[src/rtl/fadd_cal_pipe.sv]
// fadd_cal_pipe: two-stage fraction add/subtract returning magnitude, sign flip,
// zero flag and leading-zero count over a valid/ready handshake.
module fadd_cal_pipe #(
   parameter int FRAC_W = 24,
   parameter int GRS_W = 3,
   localparam int SM_W = FRAC_W + GRS_W,
   localparam int SUM_W = SM_W + 1,
   localparam int LZ_W = $clog2(SUM_W + 1)
) (
   input  logic              clk,
   input  logic              rst,
   input  logic              in_valid,
   output logic              in_ready,
   input  logic              op_sub,
   input  logic [FRAC_W-1:0] large_frac,
   input  logic [SM_W-1:0]   small_frac,
   output logic              out_valid,
   input  logic              out_ready,
   output logic [SUM_W-1:0]  cal_frac,
   output logic              neg,
   output logic              zero,
   output logic [LZ_W-1:0]   lzc
);
   logic             s1_valid, s1_neg, s1_adv, s2_adv, b_gt;
   logic [SUM_W-1:0] a, b, r, s1_r;
   logic [LZ_W-1:0]  lz;

   assign s2_adv = !out_valid || out_ready;
   assign s1_adv = !s1_valid || s2_adv;
   assign in_ready = s1_adv;

   // Compare and subtract together so only a magnitude is ever registered
   always_comb begin
      a = {1'b0, large_frac, {GRS_W{1'b0}}};
      b = {1'b0, small_frac};
      b_gt = b > a;
      r = !op_sub ? a + b : b_gt ? b - a : a - b;
   end

   always_comb begin
      lz = LZ_W'(SUM_W);
      for (int i = 0; i < SUM_W; i++)
         if (s1_r[i]) lz = LZ_W'(SUM_W - 1 - i);
   end

   always_ff @(posedge clk)
      if (in_valid && s1_adv) begin
         s1_r <= r;
         s1_neg <= op_sub && b_gt;
      end

   always_ff @(posedge clk)
      if (rst) begin
         s1_valid <= 1'b0;
         out_valid <= 1'b0;
         cal_frac <= '0;
         neg <= 1'b0;
         zero <= 1'b0;
         lzc <= '0;
      end else begin
         if (s1_adv) s1_valid <= in_valid;
         if (s2_adv) out_valid <= s1_valid;
         if (s2_adv && s1_valid) begin
            cal_frac <= s1_r;
            neg <= s1_neg && |s1_r;
            zero <= ~|s1_r;
            lzc <= lz;
         end
      end
endmodule

[config.mk]
export PLATFORM = asap7
export DESIGN_NAME = fadd_cal_pipe
export DESIGN_NICKNAME = d
export VERILOG_FILES = /design/src/rtl/fadd_cal_pipe.sv
export SDC_FILE = /design/constraint.sdc
export NUM_CORES = 1
export LEC_CHECK = 0
export ABC_AREA = 1
export BUFFER_PORTS_ARGS = -buffer_cell BUFx3_ASAP7_75t_R
export CAP_MARGIN = 10
export CORE_UTILIZATION = 55
export CORNER = TC
export DETAILED_ROUTE_END_ITERATION = 8
export GPL_TIMING_DRIVEN = 0
export PLACE_DENSITY = 0.77
export RECOVER_POWER = 50
export SYNTH_ARGS = -nofsm -noshare
export SYNTH_HDL_FRONTEND = slang
export SYNTH_SLANG_ARGS = --single-unit
[constraint.sdc]
# times in ps, capacitances in fF
create_clock -name clk -period 680 [get_ports clk]
set_clock_uncertainty 15 [all_clocks]
set_input_delay 136 -clock clk [delete_from_list [all_inputs] [get_ports clk]]
set_output_delay 136 -clock clk [all_outputs]
set_load 1 [all_outputs]
==> results.toml, run 1 <==
[critical_path]
cp_slowest_cell = "OR3x1"
critPathArrivalTime_ps = 515
r2r_start = "s1_r[1]"
crit_path_frequent_cell = "OAI21x1"
max_stage_delay_ps = 36
crit_required_ps = 711
crit_fanout = 10
critPathLaunchType = "input pin"
crit_path_cell_trace = "BUFx3, INVx2, NOR2x1, INVx1, NAND2x1, NOR2x1, NAND2x1, OR3x1, NAND2x2, NAND2x2, AOI21x1, OAI21x1, AOI21x1, BUFx6f, NOR2x1, OAI21x1, OAI21x1, XOR2x1, OAI21x1"
worstSetupEndpointType = "flop"
startpoint = "large_frac[1]"
critical_path_class = "input pin to flop"

[global_route]
grt_max_degree = 11
grt_usage = 0.101
grt_pass1_vias = 7183
grt_overflow = 0
grt_pass1_wl_mm = 3.23

[cells_and_area]
fin_nets = 1136
stdcell_area_um2 = 113
multi_input_area_um2 = 70.8
drive_gt1_frac = 0.353
nFillCells = 1073
area_growth_pct = 12.1
diodes = 0
register_area_um2 = 19.2

[cts]
htreeDepth = 3
ctsResizeCount = 0
cts_setup_buffers = 0
path_clk_slew_ps = 21
ctsHoldBuffers = 0
cts_num_sinks = 66
clk_latency_ps = 62
cts_buffer_depth = 2
numCtsBuffers = 9
cts_tree = "done"
root_buffer = "BUFx4"

[floorplanning]
rows = 49
coreArea_um2 = 179
dieArea_um2 = 242
die_w_um = 15.5
die_y_um = 15.5
initial_utilization = 0.565
ios = 93

[timing]
rsz0062_at_grt = "false"
post-route-period-util = 0.713
worst-slew-pin-transition_ps = 83.9
setup_violations = 0
fin_crit_ps = 485
setup-tns-final_ps = 0
drv_slew = 0
hold_viol = 0
fmax_mhz = 2060
relSlewSlack = 0.738

[yosys]
ys_seq_area_frac = 0.191
synthTopCellsByArea = "DFFHQNx1 (19%), AO21x1 (11%), INVx1 (8.2%)"
synth_nets = 1034
synth.distinct_cells = 35
post_synth.cell_area_avg_um2 = 0.103
synth_top_area_share = 0.191
syn-instance-count = 978
synth_seq_cells = 66
netlist_area_um2 = 101
yosysWarnings = 1
async_reset_ff_frac = 0
synth_ff_type = "DFFHQNx1"
yosysTopAreaCell = "DFFHQNx1"

[status]
status = "finished, final reports clean"

[detailed_routing]
postRouteWirelength_mm = 2.00
dr.pass1.iters = 4
drc = 0
dr_total_vias = 7840
drt-initial-drc-count = 131
avgRoutedWirePerCell_um = 1.69
drtAntennaViolNets = 0
viasPerCell = 6.63

[pwr]
internal_power_mw = 0.284
clock_power_share = 0.194
p_leak_nw = 91.8
power_density_mw_per_mm2 = 3950
vdd_drop_max_v = 0.00124
switching_share = 0.364
power_switching_mw = 0.163
p_seq_frac = 0.330
pwr-share-comb = 0.476

[place]
placed_cell_area_um2 = 112
dpl.hpwl_mm = 1.73
io_buffers = 91
gp_congestion = 0.605

[flow_run]
drv_cap = 0

[min_path]
worstHoldStart = "cal_frac[22]"
worstHoldPathType = "flop to flop"
-- layer usage --
metal,routed length (µm),track usage,vias up
M7,0,0,-
M6,0,0,0
M5,48,0.0228,0
M4,153,0.0199,46
M3,1000,0.215,342
M2,799,0.229,4127
M1,-,-,3325
-- power by group through the flow --
stage	combinational [mW]	sequential (mW)	clock [mW]
finish	0.213	0.147	0.0868
global route	0.223	0.148	0.0910
CTS	0.214	0.147	0.0876
detailed placement	0.214	0.152	0
global placement	0.213	0.152	0
floorplan	0.179	0.150	0
-- cell usage in the layout (no fill, tap or decap), types with 6 or more instances in the layout --
cell,synthesis,final
NAND2x1,76,76
OA211x2,6,6
BUFx4,0,9
OA21x2,77,77
AO221x1,12,12
NOR2x1,88,88
DFFHQNx1,66,66
NAND2x2,8,8
AOI22x1,6,6
AOI21x1,47,47
BUFx3,2,65
OAI21x1,52,52
NOR2x2,11,11
AO21x1,124,124
AND3x1,20,20
BUFx2,20,49
XOR2x2,37,37
OR3x1,7,7
INVx2,10,10
INVx1,188,188
AND2x2,92,92
-- registers in the layout (all words and copies together) (netlist names) --
signal     cells
neg            1
lzc            5
s1_r          28
s1_valid       1
out_valid      1
s1_neg         1
zero           1
cal_frac      28
-- critical path: cells and delay by family --
family | cells | cell delay, ps
AOI/OAI and AO/OA | 6 | 109
xor gates and xnor gates | 1 | 30
buffers and inverters | 4 | 75
and+or+nand+nor | 8 | 160
-- synth_stat cells, types with 2 or more instances --
master,number
AND2x2,92
AND3x1,20
AND4x1,2
AO21x1,124
AO221x1,12
AOI21x1,47
AOI22x1,6
BUFx2,20
BUFx3,2
BUFx6f,3
DFFHQNx1,66
INVx1,188
INVx2,10
MAJx2,4
NAND2x1,76
NAND2x2,8
NOR2x1,88
NOR2x2,11
NOR3x1,4
OA211x2,6
OA21x2,77
OAI21x1,52
OR2x2,4
OR3x1,7
XOR2x1,3
XOR2x2,37
-- path summary, 6_finish.rpt --
check                                     to  slack, ps  cells past startpoint
worst max-delay path                s1_r[16]        195                     19
worst min-delay path            cal_frac[22]         38                      1
worst max register to register        lzc[0]        362                     16
worst min register to register  cal_frac[22]         38                      1
-- cell type report --
type	count	share of cell area
multi-input combinational	689	0.625
sequential	66	0.170
inverter	198	0.0778
timing repair buffer	91	0.0668
tap	98	0.0253
buffer	25	0.0183
clock buffer	15	0.0162
-- per-stage QoR --
step / utilization / worst slack [ps] / std cells / power [mW] / hold WS [ps]
floorplan: - / 184 / 978 / 0.329 / 36.4
global placement: 0.625 / 141 / 1167 / 0.364 / 37.8
detailed placement: 0.625 / 138 / 1167 / 0.366 / 38.3
CTS: 0.636 / 204 / 1182 / 0.449 / 38.3
global route: 0.633 / 188 / 1182 / 0.463 / 39.6
finish: 0.633 / 195 / 1182 / 0.447 / 37.5
-- logic make-up (layout without fill, tap and decap cells) --
| logic type | Yosys count | in the layout | synth area share |
|---|---|---|---|
| DFF | 66 | 66 | 0.191 |
| AOI/OAI and AO/OA | 329 | 329 | 0.342 |
| adders and majority gates | 4 | 4 | 0.00520 |
| and+or+nand+nor | 315 | 315 | 0.289 |
| buffers and inverters | 223 | 329 | 0.108 |
| xor gates and xnor gates | 41 | 41 | 0.0656 |
Power figures use the tool's default switching activity.
==> run 2, diff against run 1 <==
--- a/config.mk
+++ b/config.mk
@@ -8,11 +8,11 @@
 export ABC_AREA = 1
 export BUFFER_PORTS_ARGS = -buffer_cell BUFx3_ASAP7_75t_R
 export CAP_MARGIN = 10
-export CORE_UTILIZATION = 55
+export CORE_UTILIZATION = 54
 export CORNER = TC
 export DETAILED_ROUTE_END_ITERATION = 8
 export GPL_TIMING_DRIVEN = 0
-export PLACE_DENSITY = 0.77
+export PLACE_DENSITY = 0.79
 export RECOVER_POWER = 50
 export SYNTH_ARGS = -nofsm -noshare
 export SYNTH_HDL_FRONTEND = slang
==> constraint.sdc (replaced) <==
# times in ps, capacitances in fF
create_clock -name clk -period 390 [get_ports clk]
set_clock_uncertainty 15 [all_clocks]
set_input_delay 78 -clock clk [delete_from_list [all_inputs] [get_ports clk]]
set_output_delay 78 -clock clk [all_outputs]
set_load 1 [all_outputs]
==> run 2 against run 1 <==
Against the previous run: wire length increased by 7.4%; the flow now finishes with violations (setup timing); via count increased by 4.9%; worst hold slack got worse by 13 ps; clock-buffer cell count decreased by 1; cell count increased by 4.7%; highest routed layer unchanged; global-route usage increased by 0.31 points; register-to-register slack got worse by 290 ps; die area increased by 1.6%; critical endpoint is now s1_r[20]; combinational power increased by 92%.
==> results.toml, run 2 (synthesis gave the netlist of run 1 again) <==
[critical_path]
critPathLaunchType = "input pin"
crit_required_ps = 422
critPathArrivalTime_ps = 430
critical_path_class = "input pin to flop"
crit_path_end = "s1_r[20]"
startpoint = "large_frac[7]"
crit_fanout = 5
cp_slowest_cell = "OR3x1"
rr_worst_depth = 16
crit_path_cell_trace = "BUFx12f, INVx11, NAND2x2, INVx2, NOR2x2, NAND2x2, INVx2, NAND2x2, OR3x1, NAND2x2, NAND2x2, AOI21x1, OAI21x1, AOI21x1, INVx2, BUFx6f, NOR2x1, OA21x2, XOR2x1, AO21x1"
max_stage_delay_ps = 34
r2r_start = "s1_r[1]"
r2r_end = "lzc[0]"
crit_path_frequent_cell = "NAND2x2"
rrSetupSlack_ps = 74
worstSetupEndpointType = "flop"

[cells_and_area]
largest_registers = "cal_frac x28, s1_r x28, lzc x5"
diodes = 0
final_common_cell = "INVx1"
final_cell_mix = "INVx1 (171), AO21x1 (124), BUFx3 (98)"
drive_gt1_frac = 0.424
area_growth_pct = 20.5
nFillCells = 1045
fin_nets = 1191

[pwr]
p_leak_nw = 103
vdd_drop_max_v = 0.00207
total_power_mw = 0.783
power_density_mw_per_mm2 = 6440

[cts]
path_clk_slew_ps = 19
clk_latency_ps = 60
root_buffer = "BUFx4"
numCtsBuffers = 9
cts_num_sinks = 66
ctsHoldBuffers = 0
htreeDepth = 3
cts_buffer_depth = 2
cts_tree = "done"

[global_route]
grt_overflow = 0
grt_usage = 0.104
grt_max_degree = 11
grt_pass1_wl_mm = 3.36
grt_pass1_vias = 7498

[timing]
relSlewSlack = 0.771
drv_slew = 0
rsz0062_at_grt = "true"
post-route-period-util = 1.02
fmax_mhz = 2510
holdWs_ps = 24.3
fin_crit_ps = 398
worst-slew-pin-transition_ps = 73.2
setup_violations = 13
hold_viol = 0
finalWorstSetupSlack_ps = -7.96

[place]
gp_congestion = 0.593
dpl.hpwl_mm = 1.72
io_buffers = 91

[min_path]
worstHoldPathType = "input pin to flop"
worstHoldStart = "small_frac[0]"

[detailed_routing]
drt-initial-drc-count = 125
viasPerCell = 6.64
postRouteWirelength_mm = 2.15
dr_total_vias = 8224
avgRoutedWirePerCell_um = 1.74
dr.pass1.iters = 4
dr_wl_m4_um = 197
m2Wirelength_um = 815
route.m3.wl_mm = 1.09
drc = 0
drtAntennaViolNets = 0

[floorplanning]
initial_utilization = 0.549
die_y_um = 15.7
coreArea_um2 = 184
die_w_um = 15.7
dieArea_um2 = 245
ios = 93
rows = 50

[status]
violations = "setup timing"
status = "finished, violations left"

[flow_run]
drv_cap = 0
run 2: area by class of cell:
class | instances | area, µm² | share of cell area
tap | 100 | 2.92 | 0.0240
inverter | 198 | 9.43 | 0.0776
clock buffer | 14 | 1.33 | 0.0109
sequential | 66 | 19.2 | 0.158
multi-input combinational | 689 | 73.0 | 0.601
timing repair buffer | 146 | 13.5 | 0.111
buffer | 25 | 2.13 | 0.0175
run 2: metal layers:
layer  GRT usage  up-vias  part of all wire
M1             -     3435                 -
M2         0.238     4338              0.38
M3         0.220      401              0.51
M4        0.0232       50             0.092
M5        0.0194        0             0.023
M6             0        0                 0
M7             0        -                 0
run 2: stage by stage:
step | utilization | cell area (µm²) | setup WS [ps] | cells | setup TNS [ps]
2_1_floorplan | - | 102 | -41.5 | 978 | -871
3_3_place_gp | 0.616 | 113 | -90.6 | 1169 | -2195
3_5_place_dp | 0.616 | 113 | -93.4 | 1169 | -2280
4_1_cts | 0.650 | 119 | -4.47 | 1219 | -13.5
5_1_grt | 0.662 | 122 | -16.6 | 1238 | -205
6_report | 0.662 | 122 | -7.96 | 1238 | -66.1
run 2: how the worst min path moves through the flow:
stage / end / slack [ps] / cells past startpoint
4_1_cts: s1_r[0] / 22 / 2
6_report: s1_r[0] / 24 / 2
3_5_place_dp: cal_frac[22] / 38 / 1
2_1_floorplan: cal_frac[0] / 36 / 1
5_1_grt: s1_valid / 21 / 2
3_3_place_gp: cal_frac[22] / 38 / 1
run 2: power by group:
part           internal (mW)  switching (mW)
sequential             0.236          0.0212
combinational          0.198           0.210
clock                 0.0560          0.0622
run 2: repair_timing:
| action | CTS | global route |
|---|---|---|
| gates cloned | 2 | 0 |
| endpoints found under the hold margin | 0 | 0 |
| pin swaps | 42 | 36 |
| gates resized for setup | 49 | 27 |
| endpoints found under the setup margin | 26 | 24 |
| setup buffers | 34 | 19 |
run 2: critical path: cells and delay by family:
kind                   cells  cell delay, ps
AND/OR/NAND/NOR            8             123
buffers and inverters      6              93
AO/OA/AOI/OAI              5             108
XOR/XNOR                   1              21
==> run 3, diff against run 2 <==
--- a/config.mk
+++ b/config.mk
@@ -12,6 +12,7 @@
 export CORNER = TC
 export DETAILED_ROUTE_END_ITERATION = 8
 export GPL_TIMING_DRIVEN = 0
+export MAX_ROUTING_LAYER = M5
 export PLACE_DENSITY = 0.79
 export RECOVER_POWER = 50
 export SYNTH_ARGS = -nofsm -noshare
==> run 3 against run 2 <==
Against the previous run: the flow still finishes with violations (setup timing); global-route usage grew 3.1 points; utilization hardly changed; worst hold slack worse by 0.18 ps; first-iteration DRC count down 32%; critical path depth did not move; final area about the same; total power barely moved; via count fell by 0.97%; setup slack got worse by 2.1 ps; register-to-register slack lost 2 ps; sequential share of layout area about the same; combinational power barely moved.
==> results.toml, run 3 (synthesis gave the netlist of run 1 again) <==
[status]
status = "finished, violations left"
violations = "setup timing"

[pwr]
internal_power_mw = 0.490
clock_power_share = 0.151
total_power_mw = 0.783
p_seq_frac = 0.329
p_leak_nw = 103
power_switching_mw = 0.292
pwr-share-comb = 0.521
power_density_mw_per_mm2 = 6440
vdd_drop_max_v = 0.00208
switching_share = 0.373

[timing]
relSlewSlack = 0.769
hold_viol = 0
fmax_mhz = 2500
post-route-period-util = 1.03
setup_violations = 15
worst-slew-pin-transition_ps = 73.9
rsz0062_at_grt = "true"
finalWorstSetupSlack_ps = -10.1
fin_crit_ps = 400
holdWs_ps = 24.1
drv_slew = 0

[critical_path]
worstSetupEndpointType = "flop"
critical_path_class = "input pin to flop"
rr_worst_depth = 16
r2r_end = "lzc[0]"
r2r_start = "s1_r[1]"
startpoint = "large_frac[1]"
critPathLaunchType = "input pin"
crit_path_end = "s1_r[19]"
critPathArrivalTime_ps = 440
crit_fanout = 5
rrSetupSlack_ps = 73
crit_required_ps = 430

[min_path]
worstHoldPathType = "input pin to flop"
hold_path_depth = 2

[global_route]
grt_pass1_wl_mm = 3.37
grt_usage = 0.135
grt_overflow = 0
grt_max_degree = 11
grt_pass1_vias = 7462

[detailed_routing]
drt-initial-drc-count = 85
viasPerCell = 6.57
route.m3.wl_mm = 1.08
dr_wl_m4_um = 173
dr.pass1.iters = 4
dr_total_vias = 8144
drtAntennaViolNets = 0
avgRoutedWirePerCell_um = 1.72
m2Wirelength_um = 827
postRouteWirelength_mm = 2.13
drc = 0

[cells_and_area]
area_growth_pct = 20.5
final_util = 0.662
nFillCells = 1044
fin_nets = 1192
diodes = 0
final_common_cell = "INVx1"
final_cell_mix = "INVx1 (171), AO21x1 (124), BUFx3 (100)"
stdcell_area_um2 = 122
drive_gt1_frac = 0.424
largest_registers = "cal_frac x28, s1_r x28, lzc x5"

[place]
pre_cts_ws_ps = -93.6
io_buffers = 91
gp_congestion = 0.651
dpl.hpwl_mm = 1.72
placed_cell_area_um2 = 113

[cts]
cts_buffer_depth = 2
clk_latency_ps = 60
ctsHoldBuffers = 0
htreeDepth = 3
path_clk_slew_ps = 19
root_buffer = "BUFx4"
numCtsBuffers = 9
cts_num_sinks = 66
cts_tree = "done"

[floorplanning]
initial_utilization = 0.549
dieArea_um2 = 245
coreArea_um2 = 184
rows = 50
ios = 93
die_w_um = 15.7
die_y_um = 15.7

[flow_run]
drv_cap = 0
run 3: changes by cell type in the layout (fill, tap and decap cells not counted), sizes merged:
cell	before	now
BUF	185	186
run 3: cell type report:
cell class,count,area [µm²],share of cell area
multi-input combinational,689,72.9,0.600
sequential,66,19.2,0.158
timing repair buffer,147,13.5,0.111
inverter,198,9.42,0.0775
tap,100,2.92,0.0240
buffer,25,2.13,0.0175
clock buffer,14,1.33,0.0109
run 3: timing repair:
action	CTS	global route
pin swaps	42	31
endpoints found under the hold margin	0	0
gates cloned	2	0
endpoints found under the setup margin	26	23
setup buffers	34	20
gates resized for setup	50	22
run 3: worst min-delay path by stage:
stage                              from            to  slack [ps]
after floorplan             cal_frac[0]   cal_frac[0]          36
after global placement     cal_frac[22]  cal_frac[22]          38
after detailed placement   cal_frac[22]  cal_frac[22]          38
after CTS                 small_frac[0]       s1_r[0]          22
after global routing      small_frac[0]       s1_r[0]          21
final                     small_frac[0]       s1_r[0]          24
run 3: metal layers:
layer,track usage,up-vias,share of wire
M7,-,-,0
M6,-,0,0
M1,-,3438,-
M4,0.0185,48,0.081
M5,0.0176,0,0.021
M2,0.242,4282,0.39
M3,0.222,376,0.51
run 3: worst max-delay path, stage by stage:
cell	delay, ps
BUFx4f	16
INVx4	10
NOR2x2	11
INVx2	13
NAND2x2	12
NOR2x2	14
NAND2x1	12
OR3x1	36
NAND2x2	20
NAND2x2	12
AOI21x1	18
OAI21x1	14
AOI21x1	33
INVx2	23
BUFx6f	27
NAND2x1	13
AOI21x1	16
OA21x2	31
OAI21x1	13
NAND2x1	10
run 3: stage by stage:
| step | setup TNS [ps] | cells |
|---|---|---|
| final | -79.3 | 1239 |
| after global routing | -209 | 1239 |
| after detailed placement | -2284 | 1169 |
| after floorplan | -871 | 978 |
| after CTS | -14.5 | 1219 |
| after global placement | -2199 | 1169 |
run 3: power by group through the flow:
stage | logic [mW] | registers [mW] | clock network, mW
global placement | 0.377 | 0.264 | 0
detailed placement | 0.379 | 0.265 | 0
CTS | 0.398 | 0.257 | 0.119
floorplan | 0.318 | 0.262 | 0
finish | 0.408 | 0.257 | 0.118
global route | 0.425 | 0.259 | 0.126
